[src/rtl/skid_stage_buffer.sv]
// Two-entry valid/ready pipeline register: out/outValid/inReady come straight from flops.
// One-cycle latency. Absorbs one extra word when downstream stalls, so inReady may lag by a cycle.
module skid_stage_buffer #(
    parameter int               WIDTH       = 32,
    parameter logic [WIDTH-1:0] RESET_VALUE = {WIDTH{1'b0}}
) (
    input  logic             clk,
    input  logic             rst,
    input  logic             flush,
    input  logic             inValid,
    output logic             inReady,
    input  logic [WIDTH-1:0] in,
    output logic             outValid,
    input  logic             outReady,
    output logic [WIDTH-1:0] out,
    output logic [1:0]       occupancy
);

    // Bit 0 is mainValid and bit 1 is skidValid, so the flags are plain flop outputs.
    typedef enum logic [1:0] {
        S_EMPTY = 2'b00,
        S_ONE   = 2'b01,
        S_FULL  = 2'b11
    } state_t;

    state_t           r_state;
    state_t           w_state_nxt;
    logic [WIDTH-1:0] r_main_data;
    logic [WIDTH-1:0] r_skid_data;
    logic [WIDTH-1:0] w_main_nxt;
    logic [WIDTH-1:0] w_skid_nxt;
    logic             w_accept;
    logic             w_drain;

    assign w_accept = inValid & ~r_state[1];
    assign w_drain  = r_state[0] & outReady;

    always_comb begin
        w_state_nxt = r_state;
        w_main_nxt  = r_main_data;
        w_skid_nxt  = r_skid_data;
        case (r_state)
            S_EMPTY: begin
                if (w_accept) begin
                    w_main_nxt  = in;
                    w_state_nxt = S_ONE;
                end
            end
            S_ONE: begin
                if (w_accept && w_drain) begin
                    w_main_nxt = in;
                end else if (w_accept) begin
                    w_skid_nxt  = in;
                    w_state_nxt = S_FULL;
                end else if (w_drain) begin
                    w_state_nxt = S_EMPTY;
                end
            end
            S_FULL: begin
                if (w_drain) begin
                    w_main_nxt  = r_skid_data;
                    w_state_nxt = S_ONE;
                end
            end
            default: begin
                w_state_nxt = S_EMPTY;
            end
        endcase
    end

    // Reset and flush have identical effect; either one overrides all handshake activity.
    always_ff @(posedge clk) begin
        if (!rst) begin
            r_state     <= S_EMPTY;
            r_main_data <= RESET_VALUE;
            r_skid_data <= RESET_VALUE;
        end else if (flush) begin
            r_state     <= S_EMPTY;
            r_main_data <= RESET_VALUE;
            r_skid_data <= RESET_VALUE;
        end else begin
            r_state     <= w_state_nxt;
            r_main_data <= w_main_nxt;
            r_skid_data <= w_skid_nxt;
        end
    end

    assign inReady   = ~r_state[1];
    assign outValid  = r_state[0];
    assign out       = r_main_data;
    assign occupancy = {1'b0, r_state[0]} + {1'b0, r_state[1]};

endmodule

[config.mk]
export PLATFORM = asap7
export DESIGN_NAME = skid_stage_buffer
export DESIGN_NICKNAME = d
export VERILOG_FILES = /design/src/rtl/skid_stage_buffer.sv
export SDC_FILE = /design/constraint.sdc
export NUM_CORES = 1
export LEC_CHECK = 0
export BUFFER_PORTS_ARGS = -buffer_cell BUFx2_ASAP7_75t_R
export CORE_ASPECT_RATIO = 0.9
export CORE_MARGIN = 2
export CORE_UTILIZATION = 30
export CORNER = BC
export DETAILED_ROUTE_END_ITERATION = 12
export PLACE_DENSITY = 0.48
export SLEW_MARGIN = 30
export SYNTH_ARGS = -nofsm -noshare
export SYNTH_HDL_FRONTEND = slang
export SYNTH_SLANG_ARGS = --single-unit
[constraint.sdc]
# times in ps, capacitances in fF
create_clock -name clk -period 196 [get_ports clk]
set_input_delay 19.6 -clock clk [delete_from_list [all_inputs] [get_ports clk]]
set_output_delay 19.6 -clock clk [all_outputs]
set_load 3 [all_outputs]
[asap7_excerpts/config.mk]
# From asap7/config.mk (excerpt)
# A value set with ?= is a default, which the design's own settings replace.
export DONT_USE_CELLS          = *x1p*_ASAP7* *xp*_ASAP7*
export DONT_USE_CELLS          += SDF* ICG*
export MIN_ROUTING_LAYER       ?= M2
export MIN_CLK_ROUTING_LAYER   ?= M4
export MAX_ROUTING_LAYER       ?= M7
[asap7_excerpts/tech.lef]
# From asap7/lef/asap7_tech_1x_201209.lef (excerpt)
LAYER M2
  TYPE ROUTING ;
  DIRECTION HORIZONTAL ;
  WIDTH 0.018 ;
  PITCH 0.045 0.036 ;
END M2
LAYER M3
  TYPE ROUTING ;
  DIRECTION VERTICAL ;
  PITCH 0.036 ;
  WIDTH 0.018 ;
END M3
LAYER M4
  TYPE ROUTING ;
  DIRECTION HORIZONTAL ;
  PITCH 0.048 ;
  WIDTH 0.024 ;
END M4
LAYER M5
  TYPE ROUTING ;
  DIRECTION VERTICAL ;
  PITCH 0.048 ;
  WIDTH 0.024 ;
END M5
LAYER M6
  TYPE ROUTING ;
  DIRECTION HORIZONTAL ;
  PITCH 0.064 ;
  WIDTH 0.032 ;
END M6
LAYER M7
  TYPE ROUTING ;
  DIRECTION VERTICAL ;
  PITCH 0.064 ;
  WIDTH 0.032 ;
  TYPE ROUTING ;
  DIRECTION VERTICAL ;
END M7
# From asap7/lef/asap7sc7p5t_28_R_1x_220121a.lef (excerpt)
SITE asap7sc7p5t
  CLASS CORE ;
  SIZE 0.054 BY 0.270 ;
END asap7sc7p5t
[asap7_excerpts/setRC.tcl]
# From asap7/setRC.tcl (excerpt)
# Resistance in kohm and capacitance in fF, per um of wire. Final timing uses extracted values instead.
set_layer_rc -layer M2 -resistance 4.62311E-02 -capacitance 1.84542E-01
set_layer_rc -layer M3 -resistance 3.63251E-02 -capacitance 1.53955E-01
set_layer_rc -layer M4 -resistance 2.03083E-02 -capacitance 1.89434E-01
set_layer_rc -layer M5 -resistance 1.93005E-02 -capacitance 1.71593E-01
set_layer_rc -layer M6 -resistance 1.18619E-02 -capacitance 1.76146E-01
set_layer_rc -layer M7 -resistance 1.25311E-02 -capacitance 1.47030E-01
set_wire_rc -signal -resistance 3.23151E-02 -capacitance 1.73323E-01
set_wire_rc -clock -resistance 5.13971E-02 -capacitance 1.44549E-01
[asap7_excerpts/cells.lib]
/* Excerpt of the cell library that the flow read, with its values unchanged. Cells: for some kinds
   of gate, the type with the most instances after synthesis of run 1. It also covers part of the
   worst setup path after synthesis of run 1. Some of that path's arcs have their delay table, in
   full. Units and nominal conditions, the same in each file, are given once. Everything else is
   left out. */
/* asap7/lib/NLDM/asap7sc7p5t_AO_RVT_FF_nldm_211120.lib.gz */
library (asap7sc7p5t_AO_RVT_FF_nldm_211120) {
  delay_model : table_lookup;
  capacitive_load_unit (1,ff);
  leakage_power_unit : "1pW";
  time_unit : "1ps";
  voltage_unit : "1V";
  nom_temperature : 0;
  nom_voltage : 0.77;
  operating_conditions (PVT_0P77V_0C) {
    process : 1;
    temperature : 0;
    voltage : 0.77;
  }
  cell (AO21x1_ASAP7_75t_R) {
    area : 0.08748;
    leakage_power () {
      value : 82.0151;
    }
    pin (Y) {
      direction : output;
      function : "(A1 * A2) + (B)";
      max_capacitance : 46.08;
    }
    pin (A1) {
      direction : input;
      capacitance : 0.620008;
    }
    pin (A2) {
      direction : input;
      capacitance : 0.634173;
    }
    pin (B) {
      direction : input;
      capacitance : 0.634463;
    }
  }
}
/* asap7/lib/NLDM/asap7sc7p5t_INVBUF_RVT_FF_nldm_220122.lib.gz */
library (asap7sc7p5t_INVBUF_RVT_FF_nldm_211120) {
  lu_table_template (delay_template_7x7_x1) {
    variable_1 : input_net_transition;
    variable_2 : total_output_net_capacitance;
  }
  cell (BUFx3_ASAP7_75t_R) {
    area : 0.08748;
    pin (Y) {
      direction : output;
      function : "A";
      max_capacitance : 92.16;
      timing () {
        related_pin : "A";
        timing_sense : positive_unate;
        timing_type : combinational;
        cell_fall (delay_template_7x7_x1) {
          index_1 ("5, 10, 20, 40, 80, 160, 320");
          index_2 ("1.44, 2.88, 5.76, 11.52, 23.04, 46.08, 92.16");
          values ( \
            "12.1753, 13.7857, 16.5021, 21.2998, 30.376, 48.2728, 83.9723", \
            "13.7892, 15.4008, 18.1104, 22.91, 31.9999, 49.9048, 85.5989", \
            "16.8735, 18.4813, 21.196, 26.0084, 35.091, 52.977, 88.6855", \
            "21.4569, 23.1935, 26.0286, 30.9357, 40.0614, 57.9568, 93.6266", \
            "27.9178, 29.7985, 32.795, 37.8172, 47.0131, 64.9496, 100.498", \
            "36.7644, 38.8452, 42.1467, 47.4446, 56.6964, 74.5096, 110.114", \
            "49.6091, 51.953, 55.6697, 61.3955, 71.0156, 88.8578, 124.479" \
          );
        }
      }
    }
    pin (A) {
      direction : input;
      capacitance : 0.693513;
    }
  }
  cell (INVx1_ASAP7_75t_R) {
    area : 0.04374;
    leakage_power () {
      value : 32.6162;
    }
    pin (Y) {
      direction : output;
      function : "!A";
      max_capacitance : 46.08;
    }
    pin (A) {
      direction : input;
      capacitance : 0.683716;
    }
  }
}
/* asap7/lib/NLDM/asap7sc7p5t_SIMPLE_RVT_FF_nldm_211120.lib.gz */
library (asap7sc7p5t_SIMPLE_RVT_FF_nldm_250407) {
  lu_table_template (delay_template_7x7) {
    variable_1 : input_net_transition;
    variable_2 : total_output_net_capacitance;
  }
  cell (NAND2x1_ASAP7_75t_R) {
    area : 0.08748;
    cell_leakage_power : 73.0228;
    leakage_power () {
      value : 73.0228;
    }
    pin (Y) {
      direction : output;
      function : "(!A) + (!B)";
      max_capacitance : 46.08;
      timing () {
        related_pin : "A";
        timing_sense : negative_unate;
        timing_type : combinational;
        cell_fall (delay_template_7x7) {
          index_1 ("5, 10, 20, 40, 80, 160, 320");
          index_2 ("0.72, 1.44, 2.88, 5.76, 11.52, 23.04, 46.08");
          values ( \
            "5.66927, 7.16922, 10.1039, 15.9125, 27.5107, 50.6501, 96.9405", \
            "6.52672, 8.19198, 11.166, 17.006, 28.6087, 51.7564, 98.1068", \
            "7.63134, 9.55224, 12.9468, 19.0134, 30.6546, 53.8143, 100.117", \
            "8.94421, 11.3913, 15.4823, 22.4075, 34.6387, 57.8623, 104.193", \
            "9.953, 13.2663, 18.6856, 27.2252, 41.2865, 65.868, 112.31", \
            "9.6086, 14.2916, 21.6946, 33.1222, 50.7565, 79.1378, 128.274", \
            "6.20106, 12.6839, 22.9249, 38.5928, 61.92, 97.5273, 154.559" \
          );
        }
      }
    }
    pin (A) {
      direction : input;
      capacitance : 1.07898;
    }
    pin (B) {
      direction : input;
      capacitance : 1.08055;
    }
  }
}
/* asap7/lib/NLDM/asap7sc7p5t_SEQ_RVT_FF_nldm_220123.lib */
library (asap7sc7p5t_SEQ_RVT_FF_nldm_220123) {
  lu_table_template (delay_template_7x7) {
    variable_1 : input_net_transition;
    variable_2 : total_output_net_capacitance;
  }
  cell (DFFHQNx1_ASAP7_75t_R) {
    area : 0.2916;
    leakage_power () {
      value : 150.698;
    }
    pin (QN) {
      direction : output;
      function : "IQN";
      max_capacitance : 46.08;
      timing () {
        related_pin : "CLK";
        timing_sense : non_unate;
        timing_type : rising_edge;
        cell_rise (delay_template_7x7) {
          index_1 ("5, 10, 20, 40, 80, 160, 320");
          index_2 ("0.72, 1.44, 2.88, 5.76, 11.52, 23.04, 46.08");
          values ( \
            "33.7549, 37.0862, 42.5329, 51.6495, 67.6078, 98.0141, 158.312", \
            "35.3278, 38.6193, 44.0722, 53.2093, 69.1807, 99.5755, 159.863", \
            "37.8917, 41.225, 46.6707, 55.7888, 71.7458, 102.15, 162.447", \
            "41.5975, 44.9369, 50.3807, 59.4977, 75.4545, 105.863, 166.15", \
            "46.4214, 49.7606, 55.2055, 64.3239, 80.2705, 110.691, 170.977", \
            "52.6827, 56.0193, 61.4665, 70.5944, 86.5556, 116.977, 177.287", \
            "60.1412, 63.481, 68.9239, 78.0464, 94.0076, 124.42, 184.711" \
          );
        }
      }
    }
    pin (CLK) {
      direction : input;
      capacitance : 0.52201;
    }
    pin (D) {
      direction : input;
      capacitance : 0.62135;
    }
    ff (IQN,IQNN) {
      clocked_on : "CLK";
      next_state : "!D";
    }
  }
}
; ---- Use of the excerpt's cells after synthesis of run 1
[synth_cell_usage]
columns = cell_type, n, total_area_um2
row1 = DFFHQNx1, 66, 19.246
row2 = INVx1, 36, 1.575
row3 = AO21x1, 34, 2.974
row4 = NAND2x1, 34, 2.974
row5 = BUFx3, 2, 0.175
row6 = types not in the excerpt (13), 129, 15.090
row7 = all cells, 301, 42.034

; ---- Worst setup path after synthesis of run 1, arc by arc
; Ideal clock, no wire load.
[synth_path_start]
path_kind = flip-flop to flip-flop
launch_clock_arrival_ps = 0.0
[synth_path_arcs]
columns = cell_type, pins, edges, input_transition_ps, fanout, load_cap_fF, cell_delay_ps, out_arrival_ps
row1 = DFFHQNx1, CLK to QN, rise to rise, 0.0, 7, 8.19, 56.8, 56.8
row2 = NAND2x1, A to Y, rise to fall, 55.6, 2, 1.89, 13.6, 70.4
row3 = OR3x1, C to Y, fall to fall, 17.5, 1, 0.69, 21.8, 92.2
row4 = BUFx3, A to Y, fall to fall, 8.5, 10, 9.80, 21.0, 113.2
row5 = BUFx4f, A to Y, fall to fall, 19.2, 10, 9.79, 22.1, 135.3
row6 = NAND2x1, B to Y, fall to rise, 15.6, 1, 0.44, 8.1, 143.4
row7 = OA211x2, B to Y, rise to rise, 10.9, 1, 0.62, 19.6, 162.9
[synth_capture]
arrival_time_ps = 162.9
required_time_ps = 180.8
path_slack_ps = 17.9

==> out/results.tsv, run 1 <==
metric	value	unit
design area	53.1	sq um
R2R depth	6	
GPL Wtd Cong	0.522	
Max-cap violations	0	
Clock Tree Buf Depth	2	
dpl hpwl	633	um
TritonCTS Buffers	9	
PortBufs	72	
CP Capture Type	flip-flop	
Syn Nets	338	
antenna viol nets, final	0	
area delta synth->final	26.3	%
first-pass GRT wire length	1430	um
commonest non-fill, non-tap cell in the layout	BUFx2	
setup_tns	0	ps
crit start category	flip-flop	
RSZ-0062 raised after global routing	false	
DIE WIDTH	16.5	um
CP peak stage delay	43	ps
num ports	73	
Tot GR Track Use	0.0455	
Slew @ Worst Pin	64.9	ps
Final setup violation count	0	
FMAX	5.48	GHz
Via density	5.95	
Pleak	31.6	nW
Remaining DRCs	0	
die height	15.2	um
crit-path most repeated cell	BUFx3	
clock tree sinks	66	
synthesized area	42.0	sq um
commonest non-fill, non-tap cells in the layout	BUFx2 (110), DFFHQNx1 (64), INVx1 (36), AO21x1 (34), NAND2x1 (34)	
initial core utilization	0.313	
sequential element share of the synthesized area	0.458	
vias in the first global route	2814	
Clock Skews	2.43	ps
hold_sp	in[28]	
clk root buf	BUFx4	
footprint of the multi-input gates	18.3	sq um
Syn Area/Cell	0.140	sq um
Peak VDD IR	5.14	mV
critical-path maximum fanout	16	
initial DRC count	95	
Worst slew margin	0.797	
clock transition at the registers of the reported paths	16	ps
Fill cells	684	
final hold vios	0	
WL final	895	um
WS Path Type	reg -> reg	
wire per inst	1.81	um
CTS tree	done	
FP Rows	40	
CP startpoint	r_state[0]$_SDFFE_PP0P_	
largest net degree at the start of global routing	37	
synthesized flop and latch total	66	
status	finished, final reports clean	
Overflow after GRT	0	
sequence of cells on the critical path	BUFx3, NOR2x2, AO21x1, OR3x1, BUFx3, OAI22x1	
worst hold path type	in -> reg	
DR pass1 iterations	4	
WP data arrival	216	ps
Core Area	134	sq um
fin crit share	0.930	
min cycle time layout	182	ps
routed vias	2943	
post-synthesis instance total	301	
Ys Warns	1	
Die ar.	251	sq um
share of cells above drive strength 1	0.434	
worst skew pair latency	46	ps
placed cell areas	48.1	sq um
nets@finish	448	
final-report max-slew violation count	0	
CTS H-Tree Depth	3	
hold path depth	3	
reg2reg start	r_state[0]$_SDFFE_PP0P_	
Sequential cell area	19.3	sq um
Worst Path Required	230	ps
setup slack, reg-to-reg	14	ps
Power Dens Cells	20500	nW/um^2
CP max stage cell	DFFHQNx2	
distinct cell type count after synthesis	18	
number of antenna diodes	0	
## synthesized netlist by cell type
cell type,count,share of area
AO21x1,34,0.071
BUFx12f,3,0.019
NOR2x2,1,0.0035
XOR2x2,1,0.0038
OR3x1,2,0.0042
BUFx3,2,0.0042
DFFHQNx1,66,0.46
BUFx4f,6,0.017
INVx1,36,0.037
AOI21x1,1,0.0028
AND2x2,2,0.0042
NAND2x1,34,0.071
OA211x2,33,0.092
OAI21x1,1,0.0028
OAI22x1,32,0.11
BUFx6f,4,0.014
BUFx2,10,0.017
NOR2x1,33,0.069
## per-layer routing
metal | track usage | wire length (um)
M7 | 0 | 0
M6 | 0 | 0
M5 | 0.0180 | 45
M4 | 0.0285 | 82
M3 | 0.0788 | 381
M2 | 0.0999 | 386
## area by class of cell
cell class,count,share of cell area
well taps,80,0.0439
flip-flops and latches,66,0.363
clock buffers,15,0.0371
inverters,36,0.0297
multi-input cells,174,0.345
repair buffers,124,0.181
## critical path: cells and delay by family, from the launching register on
| kind | cells | cell delay, ps |
|---|---|---|
| AO/OA/AOI/OAI | 2 | 36 |
| buffers and inverters | 2 | 46 |
| flip-flops | 1 | 43 |
| AND/OR/NAND/NOR | 2 | 35 |
## kinds of logic (layout without fill, tap and decap cells)
kind of cell	after synthesis	count (layout)	synth area share
buf+inv	61	175	0.108
flops	66	66	0.458
simple gates	72	72	0.151
xor+xnor	1	1	0.00382
compound gates	101	101	0.279
## metrics by stage
| stage | utilization | hold WS [ps] | power, mW | worst slack, ps | cells |
|---|---|---|---|---|---|
| after floorplan | - | 22.6 | 0.629 | 17.9 | 301 |
| after global placement | 0.359 | 35.1 | 0.663 | 18.0 | 441 |
| after detailed placement | 0.359 | 35.3 | 0.664 | 15.3 | 441 |
| after CTS | 0.395 | 3.77 | 1.10 | 0.268 | 494 |
| after global routing | 0.396 | 2.36 | 1.12 | 9.30 | 495 |
| final | 0.396 | 5.49 | 1.09 | 13.7 | 495 |
## what timing repair did
item                                    in CTS  in global routing
gates resized for setup                      4                  0
hold buffers                                36                  0
endpoints found under the setup margin       1                  1
pin swaps                                    0                  1
setup buffers                                2                  1
hold endpoints to repair                    66                  0
## registers in the layout, indices dropped and copies added, names as in the netlist
| register | cells |
|---|---|
| out | 32 |
| r_skid_data | 32 |
| r_state | 2 |
## power by group
group,internal [mW],switching [mW],leakage (nW)
Clock,0.248,0.181,1.63
Combinational,0.0653,0.0650,19.1
Sequential,0.522,0.00844,10.9
Total,0.835,0.255,31.6
## path summary, 6_finish.rpt
check,endpoint
worst max-delay path,out[15]$_SDFFE_PP0P_
worst min-delay path,r_skid_data[28]$_SDFFE_PP0P_
worst max register to register,out[15]$_SDFFE_PP0P_
worst min register to register,out[13]$_SDFFE_PP0P_
Note: power is estimated with default switching activity, not from simulation.
==> run 2, diff against run 1 <==
Settings changed: CTS_BUF_LIST set to BUFx4_ASAP7_75t_R.
==> run 2 against run 1 <==
Cell area decreased by 1.1%. Sequential power about the same. Clock skew increased by 0.15 ps. Fmax about the same. Via count shrank 0.61%. Sequential cell count unchanged. Worst hold slack better by 0.23 ps. Die area did not move. Critical endpoint unchanged. Highest routed layer unchanged.
==> out/results.tsv, run 2 (same netlist as run 1, synthesis figures left out) <==
metric	value	unit	change
clock transition at the registers of the reported paths	16	ps	about the same
number of antenna diodes	0		unchanged
TritonCTS Buffers	9		unchanged
FP Rows	40		unchanged
Remaining DRCs	0		unchanged
commonest non-fill, non-tap cell in the layout	BUFx2		
commonest non-fill, non-tap cells in the layout	BUFx2 (108), DFFHQNx1 (64), INVx1 (36), AO21x1 (34), NAND2x1 (34)		
RR Endpoint	out[15]$_SDFFE_PP0P_		
vias in the first global route	2801		-0.46%
Slew @ Worst Pin	62.5	ps	-2.37 ps
setup slack, reg-to-reg	14	ps	about the same
Worst Path Required	230	ps	about the same
CP Capture Type	flip-flop		
FMAX	5.48	GHz	about the same
die height	15.2	um	unchanged
dpl hpwl	633	um	unchanged
status	finished, final reports clean		
antenna viol nets, final	0		unchanged
final-report max-slew violation count	0		unchanged
first-pass GRT wire length	1430	um	-0.35%
Fill cells	690		+0.88%
area delta synth->final	24.9	%	
clock tree sinks	66		unchanged
WL final	896	um	+0.11%
fin crit share	0.930		about the same
hold path depth	3		unchanged
WP data arrival	216	ps	about the same
DIE WIDTH	16.5	um	unchanged
final core occ	0.391		-0.00435
Max-cap violations	0		unchanged
Tot GR Track Use	0.0455		-0.0000552
CTS H-Tree Depth	3		unchanged
R2R depth	6		unchanged
crit start category	flip-flop		
initial core utilization	0.313		unchanged
nets@finish	448		unchanged
clk root buf	BUFx4		
wire per inst	1.81	um	+0.11%
WS Path Type	reg -> reg		
Overflow after GRT	0		unchanged
RSZ-0062 raised after global routing	false		
Pleak	31.0	nW	-2.0%
GPL Wtd Cong	0.522		unchanged
Clock Skews	2.58	ps	+0.150 ps
Final setup violation count	0		unchanged
hold_sp	in[28]		
worst skew pair latency	46	ps	about the same
final hold vios	0		unchanged
worst hold path type	in -> reg		
initial DRC count	62		-35%
Clock Tree Buf Depth	2		unchanged
placed insts	441		unchanged
Worst slew margin	0.805		+0.00742
setup_tns	0	ps	unchanged
worst hold slack	5.72	ps	+0.228 ps
PortBufs	72		unchanged
Via density	5.91		-0.61%
reg2reg start	r_state[0]$_SDFFE_PP0P_		
CP peak stage delay	43	ps	about the same
routed vias	2925		-0.61%
DR pass1 iterations	2		-2
Peak VDD IR	3.60	mV	-30%
CP max stage cell	DFFHQNx2		
largest net degree at the start of global routing	37		unchanged
CTS tree	done		
Power Dens Cells	18700	nW/um^2	-8.8%
share of cells above drive strength 1	0.434		unchanged
Hold Path Sink	r_skid_data[28]$_SDFFE_PP0P_		
sequence of cells on the critical path	BUFx3, NOR2x2, AO21x1, OR3x1, BUFx3, OAI22x1		
fin cells	495		unchanged
critical-path maximum fanout	16		unchanged
num ports	73		unchanged
Core Area	134	sq um	unchanged
Die ar.	251	sq um	unchanged
min cycle time layout	182	ps	+0.0409 ps
crit-path most repeated cell	BUFx3		
==> run 2: metrics by stage <==
step / setup WS [ps] / instance area (sq um) / total power, mW
3_5_place_dp: 15.3 / 48.1 / 0.664
2_1_floorplan: 17.9 / 42.0 / 0.629
4_1_cts: 0.339 / 52.4 / 0.995
6_report: 13.6 / 52.5 / 0.984
5_1_grt: 9.05 / 52.5 / 1.02
3_3_place_gp: 18.0 / 48.1 / 0.663
==> run 2: worst max path at each step <==
stage                       startpoint                            to  slack [ps]  cells after the start
3_5_place_dp   r_state[1]$_SDFFE_PP0P_  r_skid_data[21]$_SDFFE_PP0P_          15                      5
4_1_cts        r_state[0]$_SDFFE_PP0P_                  occupancy[1]         0.3                      4
3_3_place_gp   r_state[0]$_SDFFE_PP0P_          out[28]$_SDFFE_PP0P_          18                      6
2_1_floorplan  r_state[1]$_SDFFE_PP0P_  r_skid_data[23]$_SDFFE_PP0P_          18                      6
6_report       r_state[0]$_SDFFE_PP0P_          out[15]$_SDFFE_PP0P_          14                      6
5_1_grt        r_state[1]$_SDFFE_PP0P_  r_skid_data[26]$_SDFFE_PP0P_           9                      6
==> run 2: repair_timing <==
action / 4_1_cts / 5_1_grt
hold buffers: 36 / 0
setup buffers: 2 / 1
pin swaps: 0 / 1
gates resized for setup: 4 / 0
gates cloned: 0 / 0
endpoints found under the hold margin: 66 / 0
endpoints found under the setup margin: 1 / 1
==> run 2: per-layer routing <==
layer,vias up,global-route usage,share of wire,routed length (um)
M1,1232,-,-,-
M2,1519,0.0988,0.43,382
M3,129,0.0792,0.44,390
M4,45,0.0299,0.087,78
M5,0,0.0170,0.049,44
M6,0,0,0,0
M7,-,0,0,0
==> run 2: worst max-delay path, delay by kind of cell, from the launching register on <==
family / cells / cell delay, ps
compound gates: 2 / 36
simple gates: 2 / 35
buf+inv: 2 / 46
flops: 1 / 43
==> run 2: final cells by class <==
| cell class | count | area, sq um | area share |
|---|---|---|---|
| multi-input combinational | 174 | 18.3 | 0.349 |
| timing repair buffer | 124 | 9.62 | 0.183 |
| tap | 80 | 2.33 | 0.0444 |
| sequential | 66 | 19.3 | 0.367 |
| clock buffer | 11 | 1.12 | 0.0214 |
| clock inverter | 4 | 0.262 | 0.00500 |
| inverter | 36 | 1.57 | 0.0300 |
==> run 2: power breakdown <==
| group | internal (mW) | switching (mW) | total (mW) | leakage, nW |
|---|---|---|---|---|
| combinational | 0.0653 | 0.0650 | 0.130 | 19.1 |
| clock | 0.141 | 0.182 | 0.323 | 1.00 |
| sequential | 0.522 | 0.00843 | 0.530 | 10.9 |
| total | 0.728 | 0.256 | 0.984 | 31.0 |
==> run 3, diff against run 2 <==
Settings changed: GPL_TIMING_DRIVEN set to 0.
==> run 3 against run 2 <==
Cell count is 1.6% higher. Sequential cell count stayed put. Worst hold slack better by 0.64 ps. Cell area is 2.1% higher. Clock power is 5% lower. Register-to-register slack better by 3 ps. Routed wire length is 7.5% higher. Clock skew is 0.17 ps lower. First-iteration DRC count stayed put. Sequential share of layout area is 0.79 points lower.
==> out/results.tsv, run 3 (same netlist as run 1, synthesis figures left out) <==
metric	value	unit	change
status	finished, final reports clean		
Tot GR Track Use	0.0488		+0.00332
TritonCTS Buffers	9		unchanged
initial DRC count	62		unchanged
num ports	73		unchanged
Overflow after GRT	0		unchanged
reg2reg start	r_state[1]$_SDFFE_PP0P_		
R2R depth	7		+1
Max-cap violations	0		unchanged
Int Power	0.730	mW	+0.19%
Core Area	134	sq um	unchanged
area delta synth->final	27.5	%	
worst hold path type	in -> reg		
hold path depth	3		unchanged
first-pass GRT wire length	1530	um	+7.4%
worst skew pair latency	46	ps	about the same
WL final	963	um	+7.5%
Worst Path Required	176	ps	-53 ps
CTS tree	done		
post-route M2 wirelength	405	um	+6.0%
Clock power frac	0.314		-0.015
final-report max-slew violation count	0		unchanged
sequence of cells on the critical path	BUFx6f, NOR2x1, BUFx4f, BUFx2		
FMAX	5.45	GHz	-0.70%
PortBufs	72		unchanged
M3 WL	429	um	+10%
Peak VDD IR	4.33	mV	+20%
Max Used Layer	M5		
Final setup violation count	0		unchanged
Comb pwr share	0.141		+0.008
antenna viol nets, final	0		unchanged
share of cells above drive strength 1	0.437		+0.00362
RSZ-0062 raised after global routing	false		
DIE WIDTH	16.5	um	unchanged
clk root buf	BUFx4		
largest net degree at the start of global routing	20		-46%
CTS H-Tree Depth	3		unchanged
die height	15.2	um	unchanged
commonest non-fill, non-tap cells in the layout	BUFx2 (118), DFFHQNx1 (65), INVx1 (36), AO21x1 (34), NAND2x1 (34)		
pre-CTS WS	15.0	ps	-0.348 ps
setup slack, reg-to-reg	17	ps	+3 ps
placed cell areas	49.6	sq um	+3.1%
Power Dens Cells	18200	nW/um^2	-3.1%
Pleak	32.8	nW	+5.8%
Via density	5.83		-1.4%
WP data arrival	164	ps	-52 ps
DR pass1 iterations	4		+2
M4 WL post-DR	82	um	+5.1%
final hold vios	0		unchanged
wire per inst	1.91	um	+5.8%
CP peak stage delay	39	ps	-3 ps
switching power	0.244	mW	-4.4%
Clock Skews	2.41	ps	-0.169 ps
nets@finish	458		+2.2%
Hold Path Sink	r_skid_data[23]$_SDFFE_PP0P_		
crit start category	flip-flop		
hold_sp	in[23]		
Clock Tree Buf Depth	2		unchanged
setup_tns	0	ps	unchanged
Worst slew margin	0.843		+0.0385
critical-path maximum fanout	19		+3
Flop pwr share	0.545		+0.006
RR Endpoint	r_skid_data[16]$_SDFFE_PP0P_		
Setup WS post-layout	12.4	ps	-1.28 ps
CP max stage cell	DFFHQNx1		
clock tree sinks	66		unchanged
routed vias	2930		+0.17%
fin crit share	0.937		+0.00652
switching share of power	0.251		-0.00900
CP Capture Type	primary output		
number of antenna diodes	0		unchanged
Slew @ Worst Pin	50.2	ps	-12.3 ps
GPL Wtd Cong	0.518		-0.82%
dpl hpwl	687	um	+8.6%
commonest non-fill, non-tap cell in the layout	BUFx2		
clock transition at the registers of the reported paths	15	ps	about the same
design area	53.6	sq um	+2.1%
Remaining DRCs	0		unchanged
Die ar.	251	sq um	unchanged
FP Rows	40		unchanged
vias in the first global route	2934		+4.7%
min cycle time layout	184	ps	+1.28 ps
WS Path Type	reg -> out		
initial core utilization	0.313		unchanged
run 3: routing by layer:
| metal | global-route usage | vias to the layer above |
|---|---|---|
| M1 | - | 1250 |
| M2 | 0.104 | 1510 |
| M3 | 0.0893 | 125 |
| M4 | 0.0284 | 45 |
| M5 | 0.0186 | 0 |
| M6 | 0 | 0 |
| M7 | 0 | - |
run 3: worst max path at each step:
stage | from | endpoint | slack [ps] | depth (start not counted)
final | r_state[0]$_SDFFE_PP0P_ | occupancy[1] | 12 | 4
after global placement | r_state[1]$_SDFFE_PP0P_ | r_skid_data[27]$_SDFFE_PP0P_ | 15 | 6
after floorplan | r_state[1]$_SDFFE_PP0P_ | r_skid_data[23]$_SDFFE_PP0P_ | 18 | 6
after CTS | r_state[0]$_SDFFE_PP0P_ | occupancy[1] | 6 | 4
after global routing | r_state[0]$_SDFFE_PP0P_ | occupancy[1] | 3 | 4
after detailed placement | r_state[1]$_SDFFE_PP0P_ | r_skid_data[26]$_SDFFE_PP0P_ | 15 | 6
run 3: per-stage QoR:
step,hold WS (ps),cells,power (mW),util
after floorplan,22.6,301,0.629,-
after global placement,35.2,453,0.671,0.370
after global routing,2.44,503,1.01,0.400
after detailed placement,35.2,453,0.671,0.370
final,6.37,503,0.974,0.400
after CTS,4.17,503,0.987,0.399
run 3: layout make-up:
cell class	instances	area, sq um
clock buffers	11	1.12
clock inverters	2	0.117
plain buffers	24	2.93
repair buffers	110	8.03
inverters	36	1.57
well taps	80	2.33
multi-input cells	174	18.2
fillers	665	80.5
flip-flops and latches	66	19.3
run 3: power by group through the flow:
stage	Combinational (mW)	Clock (mW)	Sequential, mW
finish	0.137	0.306	0.530
global route	0.145	0.331	0.531
CTS	0.140	0.316	0.530
detailed placement	0.123	0	0.548
global placement	0.123	0	0.548
floorplan	0.0819	0	0.547
run 3: repair_timing:
item,4_1_cts,5_1_grt
cloned,0,0
hold endpoints to repair,66,0
resized for setup,1,1
setup buffers,1,0
hold buffers,37,0
endpoints found under the setup margin,1,1
run 3: critical path: cells and delay by family (launching register included):
kind | cells | cell delay [ps]
buffers and inverters | 3 | 64
DFF | 1 | 39
and+or+nand+nor | 1 | 11
